Note: the PDK is modified. The flow below ran on IHP SG13G2 with a modified .lib file, in which the cells' delays, pin capacitances and power were randomly rescaled. The results are therefore not those of the original IHP SG13G2. The other PDK files (.lef, .gds, wire RC) are unchanged.

File: src/rtl/q1_batch_stats.sv
// rtl/q1_batch_stats.sv - batch sum/max/min collector for the Q1 sample stream
// Gathers NUM_SAMPLES accepted samples and holds the result until the sink takes it.
module q1_batch_stats #(
   parameter int DATA_W      = 8,
   parameter int NUM_SAMPLES = 4,
   parameter int ACC_W       = 10
) (
   input  logic              clk,
   input  logic              rstN,
   input  logic [DATA_W-1:0] q1_in,
   input  logic              in_valid,
   output logic              in_ready,
   output logic [ACC_W-1:0]  sum_out,
   output logic [DATA_W-1:0] max_out,
   output logic [DATA_W-1:0] min_out,
   output logic              out_valid,
   input  logic              out_ready
);

   localparam int CNT_W = (NUM_SAMPLES > 2) ? $clog2(NUM_SAMPLES) : 1;
   localparam logic [CNT_W-1:0] LAST_CNT = CNT_W'(NUM_SAMPLES - 1);

   typedef enum logic {ST_ACCUM = 1'b0, ST_HOLD = 1'b1} state_t;

   state_t              r_state;
   logic [CNT_W-1:0]    r_cnt;
   logic [ACC_W-1:0]    r_acc_sum;
   logic [DATA_W-1:0]   r_acc_max;
   logic [DATA_W-1:0]   r_acc_min;
   logic [ACC_W-1:0]    r_sum_out;
   logic [DATA_W-1:0]   r_max_out;
   logic [DATA_W-1:0]   r_min_out;
   logic                r_out_valid;

   state_t              w_state_nx;
   logic [CNT_W-1:0]    w_cnt_nx;
   logic [ACC_W-1:0]    w_acc_sum_nx;
   logic [DATA_W-1:0]   w_acc_max_nx;
   logic [DATA_W-1:0]   w_acc_min_nx;
   logic [ACC_W-1:0]    w_sum_out_nx;
   logic [DATA_W-1:0]   w_max_out_nx;
   logic [DATA_W-1:0]   w_min_out_nx;
   logic                w_out_valid_nx;

   logic                w_accept;
   logic                w_first;
   logic [ACC_W-1:0]    w_new_sum;
   logic [DATA_W-1:0]   w_new_max;
   logic [DATA_W-1:0]   w_new_min;

   assign in_ready  = rstN && (r_state == ST_ACCUM);
   assign w_accept  = in_valid && in_ready;
   assign w_first   = (r_cnt == '0);

   // The first sample of a batch seeds the accumulators instead of merging.
   assign w_new_sum = (w_first ? '0 : r_acc_sum) + ACC_W'(q1_in);
   assign w_new_max = (w_first || (q1_in > r_acc_max)) ? q1_in : r_acc_max;
   assign w_new_min = (w_first || (q1_in < r_acc_min)) ? q1_in : r_acc_min;

   assign sum_out   = r_sum_out;
   assign max_out   = r_max_out;
   assign min_out   = r_min_out;
   assign out_valid = r_out_valid;

   always_ff @(posedge clk) begin
      if (!rstN) begin
         r_state     <= ST_ACCUM;
         r_cnt       <= '0;
         r_acc_sum   <= '0;
         r_acc_max   <= '0;
         r_acc_min   <= '0;
         r_sum_out   <= '0;
         r_max_out   <= '0;
         r_min_out   <= '0;
         r_out_valid <= 1'b0;
      end else begin
         r_state     <= w_state_nx;
         r_cnt       <= w_cnt_nx;
         r_acc_sum   <= w_acc_sum_nx;
         r_acc_max   <= w_acc_max_nx;
         r_acc_min   <= w_acc_min_nx;
         r_sum_out   <= w_sum_out_nx;
         r_max_out   <= w_max_out_nx;
         r_min_out   <= w_min_out_nx;
         r_out_valid <= w_out_valid_nx;
      end
   end

   always_comb begin
      w_state_nx     = r_state;
      w_cnt_nx       = r_cnt;
      w_acc_sum_nx   = r_acc_sum;
      w_acc_max_nx   = r_acc_max;
      w_acc_min_nx   = r_acc_min;
      w_sum_out_nx   = r_sum_out;
      w_max_out_nx   = r_max_out;
      w_min_out_nx   = r_min_out;
      w_out_valid_nx = r_out_valid;
      case (r_state)
         ST_ACCUM: begin
            if (w_accept) begin
               if (r_cnt == LAST_CNT) begin
                  w_sum_out_nx   = w_new_sum;
                  w_max_out_nx   = w_new_max;
                  w_min_out_nx   = w_new_min;
                  w_out_valid_nx = 1'b1;
                  w_acc_sum_nx   = '0;
                  w_acc_max_nx   = '0;
                  w_acc_min_nx   = '0;
                  w_cnt_nx       = '0;
                  w_state_nx     = ST_HOLD;
               end else begin
                  w_acc_sum_nx   = w_new_sum;
                  w_acc_max_nx   = w_new_max;
                  w_acc_min_nx   = w_new_min;
                  w_cnt_nx       = r_cnt + CNT_W'(1);
               end
            end
         end
         ST_HOLD: begin
            // Output data regs are left as-is after handoff; only valid drops.
            if (r_out_valid && out_ready) begin
               w_out_valid_nx = 1'b0;
               w_acc_sum_nx   = '0;
               w_acc_max_nx   = '0;
               w_acc_min_nx   = '0;
               w_state_nx     = ST_ACCUM;
            end
         end
         default: w_state_nx = ST_ACCUM;
      endcase
   end

endmodule

File: config.mk
export PLATFORM = ihp-sg13g2
export DESIGN_NAME = q1_batch_stats
export DESIGN_NICKNAME = d
export VERILOG_FILES = /design/src/rtl/q1_batch_stats.sv
export SDC_FILE = /design/constraint.sdc
export NUM_CORES = 1
export LEC_CHECK = 0
export BUFFER_PORTS_ARGS = -buffer_cell sg13g2_buf_2
export CAP_MARGIN = 25
export CORE_MARGIN = 22
export CORE_UTILIZATION = 30
export DETAILED_ROUTE_END_ITERATION = 8
export LIB_FILES = /design/modified/sg13g2_stdcell_typ_1p20V_25C.lib
export PLACE_DENSITY = 0.56
export SETUP_SLACK_MARGIN = 0.5
export SLEW_MARGIN = 20
export SYNTH_ARGS = -nofsm -noshare
export SYNTH_HDL_FRONTEND = slang
export SYNTH_SLANG_ARGS = --single-unit
File: constraint.sdc
create_clock -name clk -period 1.5 [get_ports clk]
set_input_delay 0.15 -clock clk [delete_from_list [all_inputs] [get_ports clk]]
set_output_delay 0.15 -clock clk [all_outputs]
set_load 0.02 [all_outputs]
File: ihp-sg13g2_excerpts/config.mk
# From ihp-sg13g2/config.mk (excerpt)
# A value set with ?= is a default, which the design's own settings replace.
export DONT_USE_CELLS += \
sg13g2_lgcp_1 \
sg13g2_sighold \
sg13g2_slgcp_1 \
sg13g2_dfrbp_2
export CORE_MARGIN ?= 17.5
export PLACE_DENSITY ?= 0.65
export MIN_ROUTING_LAYER    ?= Metal2
export MAX_ROUTING_LAYER    ?= Metal5
File: ihp-sg13g2_excerpts/tech.lef
# From ihp-sg13g2/lef/sg13g2_tech.lef (excerpt)
LAYER Metal1
  TYPE ROUTING ;
  DIRECTION HORIZONTAL ;
  PITCH 0.42 ;
  WIDTH 0.16 ;
END Metal1
LAYER Metal2
  TYPE ROUTING ;
  DIRECTION VERTICAL ;
  PITCH 0.48 ;
  WIDTH 0.20 ;
END Metal2
LAYER Metal3
  TYPE ROUTING ;
  DIRECTION HORIZONTAL ;
  PITCH 0.42 ;
  WIDTH 0.20 ;
END Metal3
LAYER Metal4
  TYPE ROUTING ;
  DIRECTION VERTICAL ;
  PITCH 0.48 ;
  WIDTH 0.20 ;
END Metal4
LAYER Metal5
  TYPE ROUTING ;
  DIRECTION HORIZONTAL ;
  PITCH 0.42 ;
  WIDTH 0.20 ;
END Metal5
# From ihp-sg13g2/lef/sg13g2_stdcell.lef (excerpt)
SITE CoreSite
  CLASS CORE ;
  SIZE 0.48 BY 3.78 ;
END CoreSite
File: ihp-sg13g2_excerpts/setRC.tcl
# From ihp-sg13g2/setRC.tcl (excerpt)
# kohm/um and pF/um, for estimates until the routed wires are extracted.
set_layer_rc -layer Metal2 -resistance 2.53519E-03 -capacitance 1.69121E-04
set_layer_rc -layer Metal3 -resistance 1.54329E-03 -capacitance 1.82832E-04
set_layer_rc -layer Metal4 -resistance 6.31424E-04 -capacitance 1.66454E-04
set_layer_rc -layer Metal5 -resistance 6.84051E-04 -capacitance 8.57431E-05
set_wire_rc -signal -resistance 2.07259E-03 -capacitance 1.73072E-04
set_wire_rc -clock -resistance 2.48603E-03 -capacitance 1.44812E-04
File: ihp-sg13g2_excerpts/modified/cells.lib
/* Modified .lib (not the original IHP SG13G2 values) */
/* Excerpt of the modified library that the flow read. Cells: for some kinds of gate, the type with
   the most total area after synthesis of run 1. Some cells of the worst setup path after synthesis
   of run 1 are included. Some of that path's arcs have their delay table, with only the index
   points near the path's slews and loads. Where several tables fit an arc's edges, the slowest sets
   its delay; tables that set no delay on this path are left out. Further tables are examples, with
   their first few index points only. Everything else is left out. */
/* /design/modified/sg13g2_stdcell_typ_1p20V_25C.lib (modified) */
library (sg13g2_stdcell_typ_1p20V_25C) {
  delay_model : table_lookup;
  capacitive_load_unit (1,pf);
  leakage_power_unit : "1pW";
  time_unit : "1ns";
  voltage_unit : "1V";
  nom_voltage : 1.2;
  power_lut_template (POWER_7x7ds1) {
    variable_1 : input_transition_time;
    variable_2 : total_output_net_capacitance;
  }
  lu_table_template (TIMING_DELAY_7x7ds1) {
    variable_1 : input_net_transition;
    variable_2 : total_output_net_capacitance;
  }
  power_lut_template (passive_POWER_7x1ds1) {
    variable_1 : input_transition_time;
  }
  cell (sg13g2_a21oi_1) {
    area : 9.072;
    cell_leakage_power : 43.5013;
    pin (Y) {
      direction : "output";
      function : "!((A1*A2)+B1)";
    }
    pin (A1) {
      direction : "input";
      capacitance : 0.00316462;
    }
    pin (A2) {
      direction : "input";
      capacitance : 0.00320196;
    }
    pin (B1) {
      direction : "input";
      capacitance : 0.0030222;
    }
  }
  cell (sg13g2_a22oi_1) {
    area : 10.8486;
    pin (Y) {
      direction : "output";
      function : "!((A1*A2)+(B1*B2))";
      timing () {
        related_pin : "B2";
        timing_sense : negative_unate;
        timing_type : combinational;
        when : "(A1 * !A2)";
        cell_rise (TIMING_DELAY_7x7ds1) {
          index_1 ("0.0186, 0.0966");
          index_2 ("0.001, 0.0234, 0.039");
          values ( \
            "0.0615848, 0.228428, 0.341886", \
            "0.0966651, 0.272983, 0.38688" \
          );
        }
      }
    }
    pin (A1) {
      direction : "input";
      capacitance : 0.00325879;
    }
    pin (A2) {
      direction : "input";
      capacitance : 0.00325047;
    }
    pin (B1) {
      direction : "input";
      capacitance : 0.00318976;
    }
    pin (B2) {
      direction : "input";
      capacitance : 0.00316616;
    }
  }
  cell (sg13g2_and2_1) {
    area : 9.072;
    cell_leakage_power : 108.712;
    pin (X) {
      direction : "output";
      function : "(A*B)";
    }
    pin (A) {
      direction : "input";
      capacitance : 0.0031782;
    }
    pin (B) {
      direction : "input";
      capacitance : 0.00317015;
    }
  }
  cell (sg13g2_and4_1) {
    area : 14.5152;
    pin (X) {
      direction : "output";
      function : "(A*B*C*D)";
      timing () {
        related_pin : "C";
        timing_sense : positive_unate;
        timing_type : combinational;
        cell_rise (TIMING_DELAY_7x7ds1) {
          index_1 ("0.0186, 0.0966");
          index_2 ("0.001, 0.0234");
          values ( \
            "0.123466, 0.199192", \
            "0.149226, 0.225215" \
          );
        }
      }
    }
    pin (A) {
      direction : "input";
      capacitance : 0.00296221;
    }
    pin (B) {
      direction : "input";
      capacitance : 0.00311974;
    }
    pin (C) {
      direction : "input";
      capacitance : 0.00311399;
    }
    pin (D) {
      direction : "input";
      capacitance : 0.00312394;
    }
  }
  cell (sg13g2_buf_1) {
    area : 7.2576;
    cell_leakage_power : 44.1268;
    pin (X) {
      direction : "output";
      function : "A";
    }
    pin (A) {
      direction : "input";
      capacitance : 0.0028066;
    }
  }
  cell (sg13g2_buf_8) {
    area : 23.5872;
    pin (X) {
      direction : "output";
      function : "A";
      timing () {
        related_pin : "A";
        timing_sense : positive_unate;
        timing_type : combinational;
        cell_fall (TIMING_DELAY_7x7ds1) {
          index_1 ("0.0186, 0.0966, 0.174");
          index_2 ("0.001, 0.1872");
          values ( \
            "0.0598888, 0.122155", \
            "0.0951881, 0.158603", \
            "0.11869, 0.184161" \
          );
        }
      }
    }
    pin (A) {
      direction : "input";
      capacitance : 0.0106216;
    }
  }
  cell (sg13g2_dfrbpq_1) {
    area : 48.9888;
    cell_leakage_power : 250.153;
    pin (Q) {
      direction : "output";
      function : "IQ";
      timing () {
        related_pin : "CLK";
        timing_sense : non_unate;
        timing_type : rising_edge;
        cell_fall (TIMING_DELAY_7x7ds1) {
          index_1 ("0.0186, 0.0966");
          index_2 ("0.001, 0.0234, 0.039");
          values ( \
            "0.206742, 0.280218, 0.3266", \
            "0.257138, 0.330783, 0.377348" \
          );
        }
      }
    }
    pin (CLK) {
      direction : "input";
      capacitance : 0.00296356;
      internal_power () {
        rise_power (passive_POWER_7x1ds1) {
          index_1 ("0.0186, 0.0966");
          values ( \
            "0.0119305, 0.0115133" \
          );
        }
      }
    }
    pin (D) {
      direction : "input";
      capacitance : 0.00151899;
    }
    pin (RESET_B) {
      direction : "input";
      capacitance : 0.00544273;
    }
    ff (IQ,IQN) {
      clear : "RESET_B'";
      clocked_on : "CLK";
      next_state : "D";
    }
  }
  cell (sg13g2_inv_1) {
    area : 5.4432;
    cell_leakage_power : 50.4026;
    pin (Y) {
      direction : "output";
      function : "!(A)";
      timing () {
        related_pin : "A";
        timing_sense : negative_unate;
        timing_type : combinational;
        cell_rise (TIMING_DELAY_7x7ds1) {
          index_1 ("0.0186, 0.0966, 0.174");
          index_2 ("0.001, 0.0234");
          values ( \
            "0.0160405, 0.0662196", \
            "0.0310701, 0.0993556", \
            "0.0385783, 0.125603" \
          );
        }
      }
    }
    pin (A) {
      direction : "input";
      capacitance : 0.00243733;
    }
  }
  cell (sg13g2_mux2_1) {
    area : 18.144;
    cell_leakage_power : 88.682;
    pin (X) {
      direction : "output";
      function : "(!S*A0)+(S*A1)";
      timing () {
        related_pin : "A0";
        timing_sense : positive_unate;
        timing_type : combinational;
        cell_rise (TIMING_DELAY_7x7ds1) {
          index_1 ("0.0186, 0.0966, 0.174");
          index_2 ("0.001, 0.0234");
          values ( \
            "0.0839835, 0.159055", \
            "0.121735, 0.19716", \
            "0.147425, 0.2238" \
          );
        }
      }
    }
    pin (A0) {
      direction : "input";
      capacitance : 0.00275274;
    }
    pin (A1) {
      direction : "input";
      capacitance : 0.00285576;
    }
    pin (S) {
      direction : "input";
      capacitance : 0.00499981;
    }
  }
  cell (sg13g2_nand2_1) {
    area : 7.2576;
    cell_leakage_power : 59.3093;
    pin (Y) {
      direction : "output";
      function : "!(A*B)";
      timing () {
        related_pin : "A";
        timing_sense : negative_unate;
        timing_type : combinational;
        cell_rise (TIMING_DELAY_7x7ds1) {
          index_1 ("0.0186, 0.0966, 0.174");
          index_2 ("0.001, 0.0234, 0.039");
          values ( \
            "0.0188559, 0.072094, 0.10798", \
            "0.0362756, 0.107496, 0.144662", \
            "0.0449688, 0.135546, 0.17715" \
          );
        }
      }
    }
    pin (A) {
      direction : "input";
      capacitance : 0.00274163;
    }
    pin (B) {
      direction : "input";
      capacitance : 0.00282921;
    }
  }
  cell (sg13g2_nor2_1) {
    area : 7.2576;
    cell_leakage_power : 45.6079;
    pin (Y) {
      direction : "output";
      function : "!(A+B)";
      internal_power () {
        related_pin : "B";
        rise_power (POWER_7x7ds1) {
          index_1 ("0.0186, 0.0966, 0.174");
          index_2 ("0.001, 0.0234, 0.039");
          values ( \
            "0.0029629, 0.00351708, 0.00352041", \
            "0.00285225, 0.00318111, 0.00322822", \
            "0.00305664, 0.00315177, 0.00317702" \
          );
        }
      }
    }
    pin (A) {
      direction : "input";
      capacitance : 0.00340556;
    }
    pin (B) {
      direction : "input";
      capacitance : 0.00326935;
    }
  }
  cell (sg13g2_nor4_1) {
    area : 10.8864;
    pin (Y) {
      direction : "output";
      function : "!(A+B+C+D)";
      timing () {
        related_pin : "B";
        timing_sense : negative_unate;
        timing_type : combinational;
        cell_fall (TIMING_DELAY_7x7ds1) {
          index_1 ("0.0186, 0.0966, 0.174, 0.3294");
          index_2 ("0.001, 0.0234");
          values ( \
            "0.0293058, 0.0808237", \
            "0.0609768, 0.126848", \
            "0.0799262, 0.162692", \
            "0.105908, 0.217488" \
          );
        }
      }
    }
    pin (A) {
      direction : "input";
      capacitance : 0.00334516;
    }
    pin (B) {
      direction : "input";
      capacitance : 0.00336336;
    }
    pin (C) {
      direction : "input";
      capacitance : 0.00332901;
    }
    pin (D) {
      direction : "input";
      capacitance : 0.0031725;
    }
  }
  cell (sg13g2_o21ai_1) {
    area : 9.072;
    cell_leakage_power : 72.1848;
    pin (Y) {
      direction : "output";
      function : "!((A1+A2)*B1)";
      timing () {
        related_pin : "A1";
        timing_sense : negative_unate;
        timing_type : combinational;
        cell_rise (TIMING_DELAY_7x7ds1) {
          index_1 ("0.0186, 0.0966, 0.174");
          index_2 ("0.001, 0.0234");
          values ( \
            "0.0929097, 0.310842", \
            "0.132534, 0.355884", \
            "0.158299, 0.394433" \
          );
        }
      }
      internal_power () {
        related_pin : "B1";
        rise_power (POWER_7x7ds1) {
          index_1 ("0.0186, 0.0966");
          index_2 ("0.001, 0.0234, 0.039");
          values ( \
            "0.00162257, 0.00211461, 0.00210731", \
            "0.00147563, 0.00188848, 0.00192582" \
          );
        }
      }
    }
    pin (A1) {
      direction : "input";
      capacitance : 0.00289953;
    }
    pin (A2) {
      direction : "input";
      capacitance : 0.00287292;
    }
    pin (B1) {
      direction : "input";
      capacitance : 0.00276028;
    }
  }
  cell (sg13g2_or4_1) {
    area : 14.5152;
    cell_leakage_power : 58.3312;
    pin (X) {
      direction : "output";
      function : "(A+B+C+D)";
      timing () {
        related_pin : "A";
        timing_sense : positive_unate;
        timing_type : combinational;
        cell_fall (TIMING_DELAY_7x7ds1) {
          index_1 ("0.0186, 0.0966, 0.174");
          index_2 ("0.001, 0.0234, 0.039");
          values ( \
            "0.136017, 0.199503, 0.229479", \
            "0.155132, 0.218603, 0.249104", \
            "0.168921, 0.232849, 0.263093" \
          );
        }
      }
    }
    pin (A) {
      direction : "input";
      capacitance : 0.00336421;
    }
    pin (B) {
      direction : "input";
      capacitance : 0.0032463;
    }
    pin (C) {
      direction : "input";
      capacitance : 0.00320371;
    }
    pin (D) {
      direction : "input";
      capacitance : 0.00309698;
    }
  }
  cell (sg13g2_tiehi) {
    area : 7.2576;
    cell_leakage_power : 23.2264;
    pin (L_HI) {
      direction : "output";
      function : "1";
    }
  }
  cell (sg13g2_xnor2_1) {
    area : 14.5152;
    cell_leakage_power : 136.337;
    pin (Y) {
      direction : "output";
      function : "!(A^B)";
      timing () {
        related_pin : "A";
        timing_sense : non_unate;
        timing_type : combinational;
        cell_rise (TIMING_DELAY_7x7ds1) {
          index_1 ("0.0186, 0.0966");
          index_2 ("0.001, 0.0234");
          values ( \
            "0.0739787, 0.253524", \
            "0.111435, 0.297273" \
          );
        }
      }
    }
    pin (A) {
      direction : "input";
      capacitance : 0.00685858;
    }
    pin (B) {
      direction : "input";
      capacitance : 0.00620774;
    }
  }
}
(results with the modified .lib)
Word level (Yosys, flattened, before mapping). Index checks and enable logic that the tools add are counted.

Add/sub/neg operators: 2. Magnitude comparators: 2. Eq/ne operators: 4. Mux-type cells: 23. Bitwise operators: 1. Reduce and logical (&&, ||, !) cells: 10.

Operator list (number): 2-to-1 mux 8 bit (7); 2-to-1 mux 10 bit (4); one-hot mux 8 bit (2 select lines) (2); one-hot mux 10 bit (2 select lines) (1); adder 10 x 8 -> 10 bit (1); greater-than comparator 8 bit (1); less-than comparator 8 bit (1); 2-to-1 mux 1 bit (6); AND reduction 3 bit (2); inequality test 2 x 1 -> 1 bit, second input constant (2); one-hot mux 1 bit (2 select lines) (2); AND reduction 2 bit (2); logical AND 1 bit (3); adder 2 x 1 -> 2 bit, second input constant (1); == test 2 bit, second input constant (1); zero test 2 bit (1); logical OR 1 bit (2); 2-to-1 mux 2 bit (1); inequality test 2 bit, second input constant (1); inverter 1 bit (1).

Bits in registers: 56. Input bits: 12. Output and inout bits: 28. Logic and storage cells: 51.

Logic depth before layout (Yosys ltp). Gate-level depths: netlist of run 1.

Depth after elaboration: 6. Mapped depth: 10.

Worst setup path before layout of run 1. Ideal clock, no wire load.

Kind: register to register. From: register r_acc_sum[4]. To: register r_sum_out[9] (netlist: sum_out[9]). Library setup time: 160 ps. Arrival: 1444 ps. Slack: -104 ps. Stages on the path, launching flop included: 9. Period minus slack after synthesis: 1604 ps. Path through: dfrbpq_1 > buf_8 > a221oi_1 > a21o_1 > nor4_1 > or4_1 > a22oi_1 > a21o_1 > and4_1.

Longest elaborated chain between the ends: 2.

Ends and longest elaborated chain: start: declaration (line 27) `logic [ACC_W-1:0] r_acc_sum;`; start signal: assignment (line 79) `r_acc_sum <= w_acc_sum_nx;`; 2-to-1 mux 10 bit (line 56) `assign w_new_sum = (w_first ? '0 : r_acc_sum) + ACC_W'(q1_in);`; adder 10 x 8 -> 10 bit (line 56); end signal: assignment (line 82) `r_sum_out <= w_sum_out_nx;`; end: declaration (line 30) `logic [ACC_W-1:0] r_sum_out;`.

No other way between the ends. A chain may end at the register's enable or synchronous reset.

Final worst setup path of run 1.
From: register r_acc_sum[2]. To: register r_acc_sum[8].

Longest elaborated chain between the ends: 5.

Ends and longest elaborated chain: 2-to-1 mux 10 bit (line 56); adder 10 x 8 -> 10 bit (line 56); 2-to-1 mux 10 bit (line 102) `if (r_cnt == LAST_CNT) begin`; 2-to-1 mux 10 bit (line 101) `if (w_accept) begin`; one-hot mux 10 bit (2 select lines) (line 99) `case (r_state)`.

No other way between the ends. The select of a mux whose other input is x is not followed.

The excerpt's cells in the synthesized netlist of run 1.
Instances and area: dfrbpq_1 (number 56, total area 2743.4 um^2); o21ai_1 (number 49, total area 444.5 um^2); nor2_1 (number 61, total area 442.7 um^2); a21oi_1 (number 31, total area 281.2 um^2); nand2_1 (number 37, total area 268.5 um^2); mux2_1 (number 11, total area 199.6 um^2); buf_1 (number 24, total area 174.2 um^2); buf_8 (number 7, total area 165.1 um^2); a22oi_1 (number 14, total area 151.9 um^2); and2_1 (number 15, total area 136.1 um^2); xnor2_1 (number 7, total area 101.6 um^2); inv_1 (number 18, total area 98.0 um^2); nor4_1 (number 6, total area 65.3 um^2); or4_1 (number 2, total area 29.0 um^2); and4_1 (number 1, total area 14.5 um^2); tiehi (number 1, total area 7.3 um^2); types not in the excerpt (21) (number 105, total area 1230.2 um^2); all cells (number 445, total area 6553.1 um^2).

Worst setup path after synthesis of run 1, arc by arc. Ideal clock, no wire load.

Kind: register to register. Launch clock arrival: 0.0000 ns.

Arc by arc: dfrbpq_1 (pins CLK->Q, edge in and out rise->fall, input transition 0.0000 ns, fanout 1, load 0.0104 pF, cell delay 0.2257 ns); buf_8 (pins A->X, edge in and out fall->fall, input transition 0.0557 ns, fanout 8, load 0.0275 pF, cell delay 0.0856 ns); a221oi_1 (pins A1->Y, edge in and out fall->rise, input transition 0.0257 ns, fanout 1, load 0.0030 pF, cell delay 0.1603 ns); a21o_1 (pins A2->X, edge in and out rise->rise, input transition 0.1396 ns, fanout 4, load 0.0165 pF, cell delay 0.2280 ns); nor4_1 (pins B->Y, edge in and out rise->fall, input transition 0.1020 ns, fanout 1, load 0.0034 pF, cell delay 0.0693 ns); or4_1 (pins A->X, edge in and out fall->fall, input transition 0.0523 ns, fanout 4, load 0.0170 pF, cell delay 0.1898 ns); a22oi_1 (pins B2->Y, edge in and out fall->rise, input transition 0.0634 ns, fanout 4, load 0.0119 pF, cell delay 0.1656 ns); a21o_1 (pins A2->X, edge in and out rise->rise, input transition 0.1739 ns, fanout 1, load 0.0032 pF, cell delay 0.1879 ns); and4_1 (pins C->X, edge in and out rise->rise, input transition 0.0401 ns, fanout 1, load 0.0015 pF, cell delay 0.1323 ns).

Arrival: 1.4444 ns. Data required time: 1.3400 ns. Slack: -0.1045 ns.

(results with the modified .lib)
==> results of run 1 <==
worst paths after layout:
kind	startpoint	end	depth (start not counted)
max reg2reg	r_acc_sum[2]$_SDFFE_PN0P_	r_acc_sum[8]$_SDFFE_PN0P_	9
max	r_acc_sum[2]$_SDFFE_PN0P_	r_acc_sum[8]$_SDFFE_PN0P_	9
min reg2reg	sum_out[8]$_SDFFE_PN0P_	sum_out[8]$_SDFFE_PN0P_	2
min	out_ready	out_valid$_SDFFE_PN0P_	4
cell usage in the layout (no fill, tap or decap), types with 7 or more instances in the layout:
cell             count
sg13g2_a21o_1        8
sg13g2_a21oi_1      19
sg13g2_a21oi_2      17
sg13g2_a221oi_1      9
sg13g2_a22oi_1      14
sg13g2_and2_1       15
sg13g2_buf_1       102
sg13g2_buf_2        65
sg13g2_buf_8        19
sg13g2_dfrbpq_1     44
sg13g2_dfrbpq_2     12
sg13g2_inv_1        21
sg13g2_mux2_1       11
sg13g2_nand2_1      27
sg13g2_nand2_2      10
sg13g2_nand2b_1     10
sg13g2_nand3_1      21
sg13g2_nor2_1       49
sg13g2_nor2_2       13
sg13g2_o21ai_1      49
sg13g2_tiehi        56
sg13g2_xnor2_1       7
flip-flops by register name, indices dropped and copies added (netlist names):
| name | flops |
|---|---|
| min_out | 8 |
| r_acc_sum | 10 |
| r_acc_max | 8 |
| r_cnt | 2 |
| sum_out | 10 |
| r_state | 1 |
| r_acc_min | 8 |
| max_out | 8 |
| out_valid | 1 |
where the power goes:
| part | internal, uW | switching [uW] |
|---|---|---|
| combinational | 320 | 358 |
| clock | 440 | 427 |
| sequential | 2290 | 39.8 |
| total | 3050 | 825 |
kinds of logic after synthesis:
group	count (synthesis)
xor+xnor	13
mux	12
compound gates	120
flops	56
other cells	1
buf+inv	53
simple gates	190
what timing repair did:
item | CTS | global route
setup endpoints to repair | 55 | 54
resized for setup | 47 | 36
setup buffers | 21 | 16
pin swaps | 49 | 28
routing by layer:
layer / track usage [%] / part of all wire, %
Metal4: 0.2204 / 4.1
Metal5: 0 / 0
Metal3: 8.891 / 43
Metal2: 14.41 / 53
through the flow:
| step | utilization, % | area, um^2 | hold WS, ns |
|---|---|---|---|
| 6_report | 41.28 | 8738 | 0.2260 |
| 3_5_place_dp | 36.98 | 7827 | 0.3658 |
| 5_1_grt | 41.28 | 8738 | 0.2325 |
| 4_1_cts | 39.98 | 8462 | 0.2155 |
| 3_3_place_gp | 36.98 | 7827 | 0.3723 |
| 2_1_floorplan | - | 7200 | 0.3105 |
cell type report:
type / count / area (um^2)
clock inverter: 7 / 38.10
inverter: 18 / 105.2
multi-input combinational: 335 / 3527
fill: 1378 / 12430
sequential: 56 / 2765
clock buffer: 9 / 212.3
tie: 56 / 406.4
timing repair buffer: 183 / 1684
worst max-delay path, cell delays in order, from the launching register on:
cell and delay [ns]:
sg13g2_dfrbpq_2 0.27, sg13g2_or2_1 0.10, sg13g2_a221oi_1 0.15, sg13g2_a21o_2 0.22, sg13g2_nor4_2 0.07, sg13g2_or4_1 0.21
sg13g2_buf_1 0.10, sg13g2_a21o_2 0.19, sg13g2_a21o_1 0.15, sg13g2_a22oi_1 0.09
==> impl_metrics.prom, run 1 <==
# TYPE chip_impl_metric gauge
chip_impl_metric{name="worst-slew-pin-transition",unit="ns"} 0.2718
chip_impl_info{name="yosys.area.top_type",value="sg13g2_dfrbpq_1"} 1
chip_impl_metric{name="crit_path_max_fanout",unit=""} 4
chip_impl_metric{name="n_tap_cell",unit=""} 0
chip_impl_metric{name="fmax",unit="MHz"} 585.4
chip_impl_metric{name="ys.warnings.count",unit=""} 1
chip_impl_metric{name="synth_top_area_share",unit="%"} 41.86
chip_impl_metric{name="port_buffers",unit=""} 39
chip_impl_metric{name="cts_sinks",unit=""} 56
chip_impl_metric{name="cell_area_power_density",unit="nW/um^2"} 443.9
chip_impl_metric{name="p_total",unit="uW"} 3879
chip_impl_info{name="endpoint_kind",value="register"} 1
chip_impl_metric{name="report.final.slew_viol_count",unit=""} 0
chip_impl_metric{name="timing.reg2reg.setup_slack",unit="ns"} -0.21
chip_impl_metric{name="numPlacedInstances",unit=""} 611
chip_impl_metric{name="metal3RoutedLength",unit="um"} 6635
chip_impl_metric{name="finalNonFillerCells",unit=""} 664
chip_impl_metric{name="global_route_wire_length_before_repair",unit="um"} 23900
chip_impl_metric{name="finalWorstSetupSlack",unit="ns"} -0.2083
chip_impl_metric{name="wl_metal2",unit="um"} 8129
chip_impl_metric{name="mux_cell_area_share_after_synthesis",unit="%"} 3.350
chip_impl_metric{name="postSynthAreaPerCell",unit="um^2"} 14.73
chip_impl_metric{name="cap_violations",unit=""} 0
chip_impl_metric{name="htree_num_levels",unit=""} 3
chip_impl_metric{name="core_area",unit="um^2"} 21170
chip_impl_info{name="critical_path_class",value="register to register"} 1
chip_impl_metric{name="finalHoldViolations",unit=""} 0
chip_impl_info{name="outcome",value="complete, but fails checks"} 1
chip_impl_metric{name="dpl.hpwl",unit="um"} 11970
chip_impl_metric{name="finalClockSkew",unit="ns"} 0.005171
chip_impl_metric{name="worst_skew_pair.late_latency",unit="ns"} 0.18
chip_impl_metric{name="dr_wl_metal4",unit="um"} 628
chip_impl_metric{name="postRouteWirelength",unit="um"} 15390
chip_impl_metric{name="insertedDiodeCount",unit=""} 0
chip_impl_metric{name="vdd_ir_drop_max",unit="V"} 0.004648
chip_impl_metric{name="holdBufCountCts",unit=""} 0
chip_impl_metric{name="die_area",unit="um^2"} 36790
chip_impl_metric{name="fanout_violations",unit=""} 0
chip_impl_metric{name="drt.antenna.violating_nets",unit=""} 0
chip_impl_metric{name="io_pins",unit=""} 40
chip_impl_metric{name="final_worst_path_cycle_share",unit="%"} 113.9
chip_impl_metric{name="postSynthRegisterBits",unit=""} 56
chip_impl_metric{name="grt_pass1_vias",unit=""} 3751
chip_impl_metric{name="globalRoute.totalOverflow",unit=""} 0
chip_impl_metric{name="share_of_the_synthesized_area_in_compound_gates_ao_oa_aoi_oai",unit="%"} 18.87
chip_impl_metric{name="grt_antenna_before_repair",unit=""} 0
chip_impl_metric{name="num-nets-final",unit=""} 671
chip_impl_info{name="post-synth-top-count-cell",value="sg13g2_nor2_1"} 1
chip_impl_info{name="crit_path_start_kind",value="register"} 1
chip_impl_metric{name="grt_usage",unit="%"} 5.716
chip_impl_info{name="rsz0062_at_grt",value="true"} 1
chip_impl_metric{name="synth_cells",unit=""} 445
chip_impl_metric{name="yosys.area_share.xor_xnor",unit="%"} 2.880
chip_impl_metric{name="placement_stage_worst_setup_slack",unit="ns"} -0.2566
chip_impl_metric{name="synth.yosys.seq_area_share",unit="%"} 41.86
chip_impl_metric{name="worst-endpoint-required",unit="ns"} 1.50
chip_impl_metric{name="report.final.setup_viol",unit=""} 41
chip_impl_info{name="hp-class",value="primary input to register"} 1
chip_impl_metric{name="die-width",unit="um"} 191.8
chip_impl_metric{name="routed_wire_length_per_instance",unit="um"} 23.18
chip_impl_metric{name="number_of_buffers_created_by_cts",unit=""} 9
chip_impl_metric{name="post_synth_num_cell_types",unit=""} 37
chip_impl_metric{name="viasPerCell",unit=""} 5.520
chip_impl_metric{name="detailedRoute.firstPassIterationCount",unit=""} 4
chip_impl_metric{name="rows",unit=""} 38
chip_impl_info{name="dominant_combinational_cell_family_by_area_after_synthesis",value="simple AND/OR/NAND/NOR gates"} 1
chip_impl_metric{name="initial_core_util",unit="%"} 30.96
chip_impl_metric{name="layout-area-overhead-vs-synth",unit="%"} 33.33
chip_impl_info{name="ys.flop_type",value="sg13g2_dfrbpq_1"} 1
chip_impl_metric{name="netlist_area",unit="um^2"} 6554
chip_impl_metric{name="number_of_drc_violations_after_detailed_routing_iteration_0",unit=""} 202
chip_impl_metric{name="grt_start_max_net_pins",unit=""} 9
chip_impl_info{name="clockRootBuffer",value="sg13g2_buf_8"} 1
chip_impl_info{name="tritoncts_clock_tree",value="built"} 1
chip_impl_info{name="failed_checks",value="negative setup slack"} 1
chip_impl_metric{name="final.setup.tns",unit="ns"} -5.223
chip_impl_info{name="synth_top_cells_by_count",value="sg13g2_nor2_1 (61), sg13g2_dfrbpq_1 (56), sg13g2_o21ai_1 (49)"} 1
chip_impl_metric{name="gpl.final_weighted_congestion",unit=""} 0.4702
chip_impl_metric{name="max-slew-margin-rel",unit="%"} 89.16
chip_impl_metric{name="final.min_clock_period",unit="ns"} 1.708
chip_impl_metric{name="via_count",unit=""} 3665
chip_impl_metric{name="clockBufferDepth",unit=""} 2
chip_impl_metric{name="leakagePower",unit="uW"} 0.3340
chip_impl_metric{name="drc",unit=""} 0
chip_impl_info{name="yosys-top-cells-area",value="sg13g2_dfrbpq_1 (42%), sg13g2_o21ai_1 (6.8%), sg13g2_nor2_1 (6.8%), sg13g2_a21oi_1 (4.3%), sg13g2_nand2_1 (4.1%)"} 1
chip_impl_metric{name="clk_transition_reported_paths",unit="ns"} 0.03
chip_impl_metric{name="timing.critical_path.arrival",unit="ns"} 1.71
chip_impl_metric{name="final_layout_size_suffix_gt1_share",unit="%"} 25.75
chip_impl_metric{name="synthSimpleGateAreaFrac",unit="%"} 25.06
chip_impl_metric{name="die-height",unit="um"} 191.8
No activity file was read; power rests on OpenSTA's default activity.
==> run 2: changes to the inputs <==
- SKIP_LAST_GASP: not set -> 1
(results with the modified .lib)
==> run 2 against run 1 <==
Worst setup slack better by 0.0063 ns. Wire length increased by 0.29%. Power about the same. The run still ends with negative setup slack unresolved. Critical path depth stayed put. Clock skew is essentially flat.
==> impl_metrics.prom, run 2 (synthesis gave the netlist of run 1 again) <==
# TYPE chip_impl_metric gauge
chip_impl_metric{name="p_total",unit="uW"} 3878
chip_impl_metric{name="internal_power",unit="uW"} 3054
chip_impl_metric{name="postPlaceCellArea",unit="um^2"} 7827
chip_impl_metric{name="final.fill_count",unit=""} 1374
chip_impl_info{name="tritoncts_clock_tree",value="built"} 1
chip_impl_metric{name="globalRoute.totalOverflow",unit=""} 0
chip_impl_metric{name="combPwrFrac",unit="%"} 17.5
chip_impl_info{name="rsz0062_at_grt",value="true"} 1
chip_impl_metric{name="clk_transition_reported_paths",unit="ns"} 0.04
chip_impl_metric{name="grt_start_max_net_pins",unit=""} 9
chip_impl_metric{name="cap_violations",unit=""} 0
chip_impl_metric{name="drt.antenna.violating_nets",unit=""} 0
chip_impl_metric{name="clockBufferDepth",unit=""} 2
chip_impl_info{name="critical_path_class",value="register to register"} 1
chip_impl_info{name="final_common_cell",value="sg13g2_buf_1"} 1
chip_impl_metric{name="cts_sinks",unit=""} 56
chip_impl_metric{name="worst-slew-pin-transition",unit="ns"} 0.2688
chip_impl_metric{name="via_count",unit=""} 3669
chip_impl_metric{name="crit_path_max_fanout",unit=""} 4
chip_impl_metric{name="detailedRoute.firstPassIterationCount",unit=""} 4
chip_impl_metric{name="worst-endpoint-required",unit="ns"} 1.52
chip_impl_metric{name="leakagePower",unit="uW"} 0.3341
chip_impl_metric{name="final.setup.tns",unit="ns"} -4.928
chip_impl_info{name="r2r-start",value="r_acc_sum[1]$_SDFFE_PN0P_"} 1
chip_impl_metric{name="cell_area_power_density",unit="nW/um^2"} 443.3
chip_impl_info{name="outcome",value="complete, but fails checks"} 1
chip_impl_metric{name="number_of_buffers_created_by_cts",unit=""} 9
chip_impl_metric{name="routed_wire_length_per_instance",unit="um"} 23.21
chip_impl_metric{name="io_pins",unit=""} 40
chip_impl_metric{name="dr_wl_metal4",unit="um"} 716
chip_impl_info{name="most-common-layout-cells",value="sg13g2_buf_1 (102), sg13g2_buf_2 (66), sg13g2_tiehi (56)"} 1
chip_impl_metric{name="vdd_ir_drop_max",unit="V"} 0.004571
chip_impl_info{name="timing.hold.worst.start",value="out_ready"} 1
chip_impl_metric{name="sequential_cell_area",unit="um^2"} 2765
chip_impl_metric{name="rows",unit=""} 38
chip_impl_metric{name="viasPerCell",unit=""} 5.517
chip_impl_metric{name="dpl.hpwl",unit="um"} 11970
chip_impl_metric{name="finalHoldViolations",unit=""} 0
chip_impl_metric{name="die-height",unit="um"} 191.8
chip_impl_metric{name="max-slew-margin-rel",unit="%"} 89.28
chip_impl_metric{name="power.switching_fraction",unit="%"} 21.24
chip_impl_metric{name="number_of_drc_violations_after_detailed_routing_iteration_0",unit=""} 209
chip_impl_metric{name="worst_skew_pair.late_latency",unit="ns"} 0.18
chip_impl_metric{name="die_area",unit="um^2"} 36790
chip_impl_metric{name="wl_metal2",unit="um"} 8076
chip_impl_metric{name="fanout_violations",unit=""} 0
chip_impl_info{name="reg2reg_to",value="r_acc_sum[5]$_SDFFE_PN0P_"} 1
chip_impl_info{name="min_delay_endpoint",value="out_valid$_SDFFE_PN0P_"} 1
chip_impl_metric{name="switching_power",unit="uW"} 823.5
chip_impl_info{name="failed_checks",value="negative setup slack"} 1
chip_impl_metric{name="grt_pass1_vias",unit=""} 3736
chip_impl_metric{name="drc",unit=""} 0
chip_impl_metric{name="n_tap_cell",unit=""} 0
chip_impl_info{name="endpoint_kind",value="register"} 1
chip_impl_metric{name="port_buffers",unit=""} 39
chip_impl_info{name="crit_path_start_kind",value="register"} 1
chip_impl_metric{name="fmax",unit="MHz"} 587.6
chip_impl_info{name="hp-class",value="primary input to register"} 1
chip_impl_metric{name="final_core_utilization",unit="%"} 41.33
chip_impl_metric{name="die-width",unit="um"} 191.8
chip_impl_metric{name="num-nets-final",unit=""} 672
chip_impl_metric{name="pwr-share-clk",unit="%"} 22.3
chip_impl_metric{name="fin_area",unit="um^2"} 8747
chip_impl_metric{name="insertedDiodeCount",unit=""} 0
chip_impl_metric{name="core_area",unit="um^2"} 21170
chip_impl_metric{name="postRouteWirelength",unit="um"} 15440
chip_impl_metric{name="final_worst_path_cycle_share",unit="%"} 113.5
chip_impl_metric{name="initial_core_util",unit="%"} 30.96
chip_impl_metric{name="timing.critical_path.arrival",unit="ns"} 1.72
chip_impl_metric{name="report.final.setup_viol",unit=""} 41
chip_impl_metric{name="seqPwrFrac",unit="%"} 60.2
chip_impl_metric{name="gpl.final_weighted_congestion",unit=""} 0.4702
chip_impl_metric{name="metal3RoutedLength",unit="um"} 6644
chip_impl_metric{name="worst_r2r_path_depth",unit=""} 9
chip_impl_metric{name="timing.reg2reg.setup_slack",unit="ns"} -0.20
chip_impl_metric{name="finalClockSkew",unit="ns"} 0.004765
chip_impl_metric{name="layout-area-overhead-vs-synth",unit="%"} 33.47
chip_impl_metric{name="area_occupied_by_multi_input_gates",unit="um^2"} 3527
chip_impl_metric{name="final.min_clock_period",unit="ns"} 1.702
chip_impl_metric{name="report.final.slew_viol_count",unit=""} 0
chip_impl_metric{name="finalWorstSetupSlack",unit="ns"} -0.2020
chip_impl_metric{name="global_route_wire_length_before_repair",unit="um"} 23800
chip_impl_metric{name="final_layout_size_suffix_gt1_share",unit="%"} 25.86
chip_impl_metric{name="grt_antenna_before_repair",unit=""} 0
chip_impl_metric{name="grt_usage",unit="%"} 5.697
chip_impl_metric{name="min_path_cells",unit=""} 4
chip_impl_info{name="clockRootBuffer",value="sg13g2_buf_8"} 1
chip_impl_metric{name="htree_num_levels",unit=""} 3
==> run 2: power groups by stage <==
stage	Combinational, uW	Sequential, uW	Clock [uW]
6_report	679	2330	866
2_1_floorplan	418	2350	0
3_5_place_dp	563	2350	0
3_3_place_gp	553	2350	0
5_1_grt	742	2340	943
4_1_cts	634	2330	897
==> run 2: per-stage QoR <==
| step | hold slack (ns) | std cells | setup WS, ns |
|---|---|---|---|
| 2_1_floorplan | 0.3105 | 500 | -0.07990 |
| 3_3_place_gp | 0.3723 | 611 | -0.1966 |
| 3_5_place_dp | 0.3658 | 611 | -0.2566 |
| 4_1_cts | 0.2155 | 648 | -0.2001 |
| 5_1_grt | 0.2261 | 665 | -0.3285 |
| 6_report | 0.2234 | 665 | -0.2020 |
==> run 2: worst max path at each step <==
stage	startpoint	end	slack (ns)	cells after the start
floorplan	r_acc_sum[4]$_SDFFE_PN0P_	sum_out[9]$_SDFFE_PN0P_	-0.08	8
global placement	q1_in[3]	r_acc_max[2]$_SDFFE_PN0P_	-0.20	11
detailed placement	q1_in[3]	r_acc_max[2]$_SDFFE_PN0P_	-0.26	11
CTS	r_acc_sum[1]$_SDFFE_PN0P_	r_acc_sum[5]$_SDFFE_PN0P_	-0.20	9
global route	r_acc_min[1]$_SDFFE_PN0P_	r_acc_min[2]$_SDFFE_PN0P_	-0.33	10
finish	r_acc_sum[1]$_SDFFE_PN0P_	r_acc_sum[5]$_SDFFE_PN0P_	-0.20	9
==> run 2: final cells by class <==
class	count	area share, %
Timing Repair Buffer	184	19.35
Inverter	18	1.203
Clock buffer	9	2.427
Multi-Input combinational cell	335	40.32
Tie cell	56	4.646
Sequential cell	56	31.61
Clock inverter	7	0.4356
==> run 2: worst max-delay path, stage by stage, from the launching register on <==
cell             delay [ns]
sg13g2_dfrbpq_2        0.26
sg13g2_a22oi_1         0.11
sg13g2_or2_2           0.12
sg13g2_a21o_2          0.21
sg13g2_buf_1           0.09
sg13g2_nor3_2          0.10
sg13g2_xor2_1          0.25
sg13g2_a21oi_2         0.13
sg13g2_o21ai_1         0.15
sg13g2_a21oi_1         0.11
==> run 2: per-layer routing <==
metal,up-vias,part of all wire [%],track usage [%]
Metal1,1960,-,-
Metal2,1621,52,14.37
Metal4,0,4.6,0.1959
Metal3,88,43,8.872
Metal5,-,0,0
==> run 2: timing repair <==
action                     4_1_cts  5_1_grt
setup buffers                   21       17
pin swaps                       47       29
resized for setup               43       41
setup endpoints to repair       55       55
hold buffers                     0        0
==> run 3: changes to the inputs <==
- REMOVE_ABC_BUFFERS: not set -> 1
(results with the modified .lib)
==> run 3 against run 2 <==
The flow still finishes with violations (negative setup slack). Utilization grew 0.21 points. Worst setup slack got worse by 0.040 ns. Critical path depth increased by 1. Final cell count fell by 0.75%. Largest cell class unchanged. Highest routed layer unchanged.
==> impl_metrics.prom, run 3 (synthesis gave the netlist of run 1 again) <==
# TYPE chip_impl_metric gauge
chip_impl_info{name="outcome",value="complete, but fails checks"} 1
chip_impl_info{name="failed_checks",value="negative setup slack"} 1
chip_impl_metric{name="switching_power",unit="uW"} 804.7
chip_impl_metric{name="rows",unit=""} 38
chip_impl_metric{name="fmax",unit="MHz"} 574.1
chip_impl_metric{name="dr_wl_metal4",unit="um"} 388
chip_impl_metric{name="core_area",unit="um^2"} 21170
chip_impl_metric{name="grt_start_max_net_pins",unit=""} 9
chip_impl_metric{name="grt_pass1_vias",unit=""} 3693
chip_impl_metric{name="sequential_cell_area",unit="um^2"} 2763
chip_impl_metric{name="num-nets-final",unit=""} 674
chip_impl_metric{name="number_of_buffers_created_by_cts",unit=""} 9
chip_impl_metric{name="final.min_clock_period",unit="ns"} 1.742
chip_impl_metric{name="worst-endpoint-required",unit="ns"} 1.50
chip_impl_metric{name="die-height",unit="um"} 191.8
chip_impl_metric{name="die-width",unit="um"} 191.8
chip_impl_info{name="clockRootBuffer",value="sg13g2_buf_8"} 1
chip_impl_metric{name="worst-slew-pin-transition",unit="ns"} 0.2593
chip_impl_metric{name="dpl.hpwl",unit="um"} 11590
chip_impl_metric{name="number_of_drc_violations_after_detailed_routing_iteration_0",unit=""} 192
chip_impl_metric{name="final.fill_count",unit=""} 1369
chip_impl_info{name="hp-class",value="primary input to register"} 1
chip_impl_metric{name="seqPwrFrac",unit="%"} 60.3
chip_impl_metric{name="insertedDiodeCount",unit=""} 0
chip_impl_metric{name="post_route_hold_slack",unit="ns"} 0.2261
chip_impl_metric{name="finalWorstSetupSlack",unit="ns"} -0.2419
chip_impl_metric{name="viasPerCell",unit=""} 5.594
chip_impl_metric{name="layout-area-overhead-vs-synth",unit="%"} 34.14
chip_impl_metric{name="final.setup.tns",unit="ns"} -3.879
chip_impl_metric{name="combPwrFrac",unit="%"} 18.6
chip_impl_metric{name="n_tap_cell",unit=""} 0
chip_impl_metric{name="internal_power",unit="uW"} 3062
chip_impl_metric{name="report.final.setup_viol",unit=""} 40
chip_impl_metric{name="cell_area_power_density",unit="nW/um^2"} 440.0
chip_impl_info{name="final_common_cell",value="sg13g2_buf_1"} 1
chip_impl_metric{name="leakagePower",unit="uW"} 0.3343
chip_impl_metric{name="fanout_violations",unit=""} 0
chip_impl_info{name="tritoncts_clock_tree",value="built"} 1
chip_impl_metric{name="port_buffers",unit=""} 39
chip_impl_metric{name="htree_num_levels",unit=""} 3
chip_impl_metric{name="cap_violations",unit=""} 0
chip_impl_metric{name="timing.critical_path.arrival",unit="ns"} 1.74
chip_impl_metric{name="drc",unit=""} 0
chip_impl_metric{name="report.final.slew_viol_count",unit=""} 0
chip_impl_info{name="most-common-layout-cells",value="sg13g2_buf_1 (110), sg13g2_tiehi (56), sg13g2_buf_2 (54)"} 1
chip_impl_metric{name="final_layout_size_suffix_gt1_share",unit="%"} 23.94
chip_impl_metric{name="routed_wire_length_per_instance",unit="um"} 23.16
chip_impl_info{name="highest_layer",value="Metal4"} 1
chip_impl_metric{name="detailedRoute.firstPassIterationCount",unit=""} 4
chip_impl_info{name="critical_path_class",value="register to register"} 1
chip_impl_metric{name="pwr-share-clk",unit="%"} 21.2
chip_impl_metric{name="finalNonFillerCells",unit=""} 660
chip_impl_metric{name="postRouteWirelength",unit="um"} 15290
chip_impl_metric{name="worst_skew_pair.late_latency",unit="ns"} 0.18
chip_impl_info{name="rsz0062_at_grt",value="true"} 1
chip_impl_metric{name="grt_usage",unit="%"} 5.622
chip_impl_info{name="reg2reg_to",value="r_acc_sum[8]$_SDFFE_PN0P_"} 1
chip_impl_info{name="r2r-start",value="r_acc_sum[1]$_SDFFE_PN0P_"} 1
chip_impl_metric{name="clk_transition_reported_paths",unit="ns"} 0.03
chip_impl_info{name="timing.critical_path.from",value="r_acc_sum[1]$_SDFFE_PN0P_"} 1
chip_impl_metric{name="wl_metal2",unit="um"} 7691
chip_impl_metric{name="final_worst_path_cycle_share",unit="%"} 116.1
chip_impl_info{name="endpoint_kind",value="register"} 1
chip_impl_metric{name="timing.reg2reg.setup_slack",unit="ns"} -0.24
chip_impl_metric{name="via_count",unit=""} 3692
chip_impl_metric{name="worst_r2r_path_depth",unit=""} 10
chip_impl_metric{name="area_occupied_by_multi_input_gates",unit="um^2"} 3493
chip_impl_metric{name="finalHoldViolations",unit=""} 0
chip_impl_metric{name="die_area",unit="um^2"} 36790
chip_impl_metric{name="max-slew-margin-rel",unit="%"} 89.66
chip_impl_info{name="setup.worst_path.end",value="r_acc_sum[8]$_SDFFE_PN0P_"} 1
chip_impl_metric{name="metal3RoutedLength",unit="um"} 7207
chip_impl_metric{name="gpl.final_weighted_congestion",unit=""} 0.4924
chip_impl_metric{name="crit_path_max_fanout",unit=""} 5
chip_impl_metric{name="global_route_wire_length_before_repair",unit="um"} 23770
chip_impl_metric{name="globalRoute.totalOverflow",unit=""} 0
chip_impl_metric{name="initial_core_util",unit="%"} 30.96
chip_impl_metric{name="cts_sinks",unit=""} 56
chip_impl_metric{name="numPlacedInstances",unit=""} 608
chip_impl_metric{name="vdd_ir_drop_max",unit="V"} 0.005601
chip_impl_metric{name="finalClockSkew",unit="ns"} 0.003401
chip_impl_metric{name="placement_stage_worst_setup_slack",unit="ns"} -0.2373
chip_impl_metric{name="drt.antenna.violating_nets",unit=""} 0
chip_impl_metric{name="io_pins",unit=""} 40
chip_impl_info{name="crit_path_start_kind",value="register"} 1
chip_impl_metric{name="clockBufferDepth",unit=""} 2
chip_impl_metric{name="power.switching_fraction",unit="%"} 20.81
chip_impl_metric{name="grt_antenna_before_repair",unit=""} 0
run 3: cell count changes in the layout (fill, tap and decap cells not counted), sizes merged:
cell,before,now
inv,25,18
buf,193,195
run 3: cell type report:
type | instances | area share (%)
Inverter | 18 | 1.156
Timing Repair Buffer | 186 | 20.64
Tie cell | 56 | 4.623
Multi-Input combinational cell | 335 | 39.73
Sequential cell | 56 | 31.43
Clock buffer | 9 | 2.415
run 3: per-stage QoR:
step	cell area, um^2	total power, uW	util (%)
6_report	8791	3868	41.53
5_1_grt	8791	4009	41.53
4_1_cts	8511	3826	40.21
3_5_place_dp	7709	2883	36.42
3_3_place_gp	7709	2873	36.42
2_1_floorplan	6535	2667	-
run 3: repair_timing:
action,in CTS,in global routing
endpoints found under the setup margin,54,54
pin swaps,59,41
gates resized for setup,66,35
hold buffers,0,0
setup buffers,31,12
run 3: layer usage:
metal   GRT usage [%]  up-vias
Metal1              -     1966
Metal2          13.17     1640
Metal3          9.684       86
Metal4              0        0
Metal5              0        -
run 3: power by group through the flow:
| stage | Combinational [uW] | Clock [uW] | Sequential [uW] |
|---|---|---|---|
| final | 718 | 819 | 2330 |
| after global routing | 775 | 900 | 2330 |
| after CTS | 655 | 847 | 2320 |
| after detailed placement | 540 | 0 | 2340 |
| after global placement | 531 | 0 | 2340 |
| after floorplan | 313 | 0 | 2350 |
run 3: worst min-delay path by stage:
stage | start | endpoint | slack (ns) | depth (start not counted)
2_1_floorplan | rstN | r_acc_sum[1]$_SDFFE_PN0P_ | 0.24 | 1
3_3_place_gp | sum_out[6]$_SDFFE_PN0P_ | sum_out[6]$_SDFFE_PN0P_ | 0.37 | 2
3_5_place_dp | sum_out[8]$_SDFFE_PN0P_ | sum_out[8]$_SDFFE_PN0P_ | 0.37 | 2
4_1_cts | out_ready | out_valid$_SDFFE_PN0P_ | 0.22 | 4
5_1_grt | out_ready | out_valid$_SDFFE_PN0P_ | 0.22 | 4
6_report | out_ready | out_valid$_SDFFE_PN0P_ | 0.23 | 4
run 3: worst max-delay path, stage by stage, from the launching register on:
cell and delay (ns):
sg13g2_dfrbpq_2 0.25, sg13g2_a22oi_1 0.15, sg13g2_o21ai_1 0.14, sg13g2_buf_2 0.11, sg13g2_a221oi_1 0.20, sg13g2_or4_1 0.16, sg13g2_buf_1 0.09, sg13g2_nand2_1 0.04
sg13g2_a21o_2 0.18, sg13g2_a21o_1 0.15, sg13g2_a22oi_1 0.09
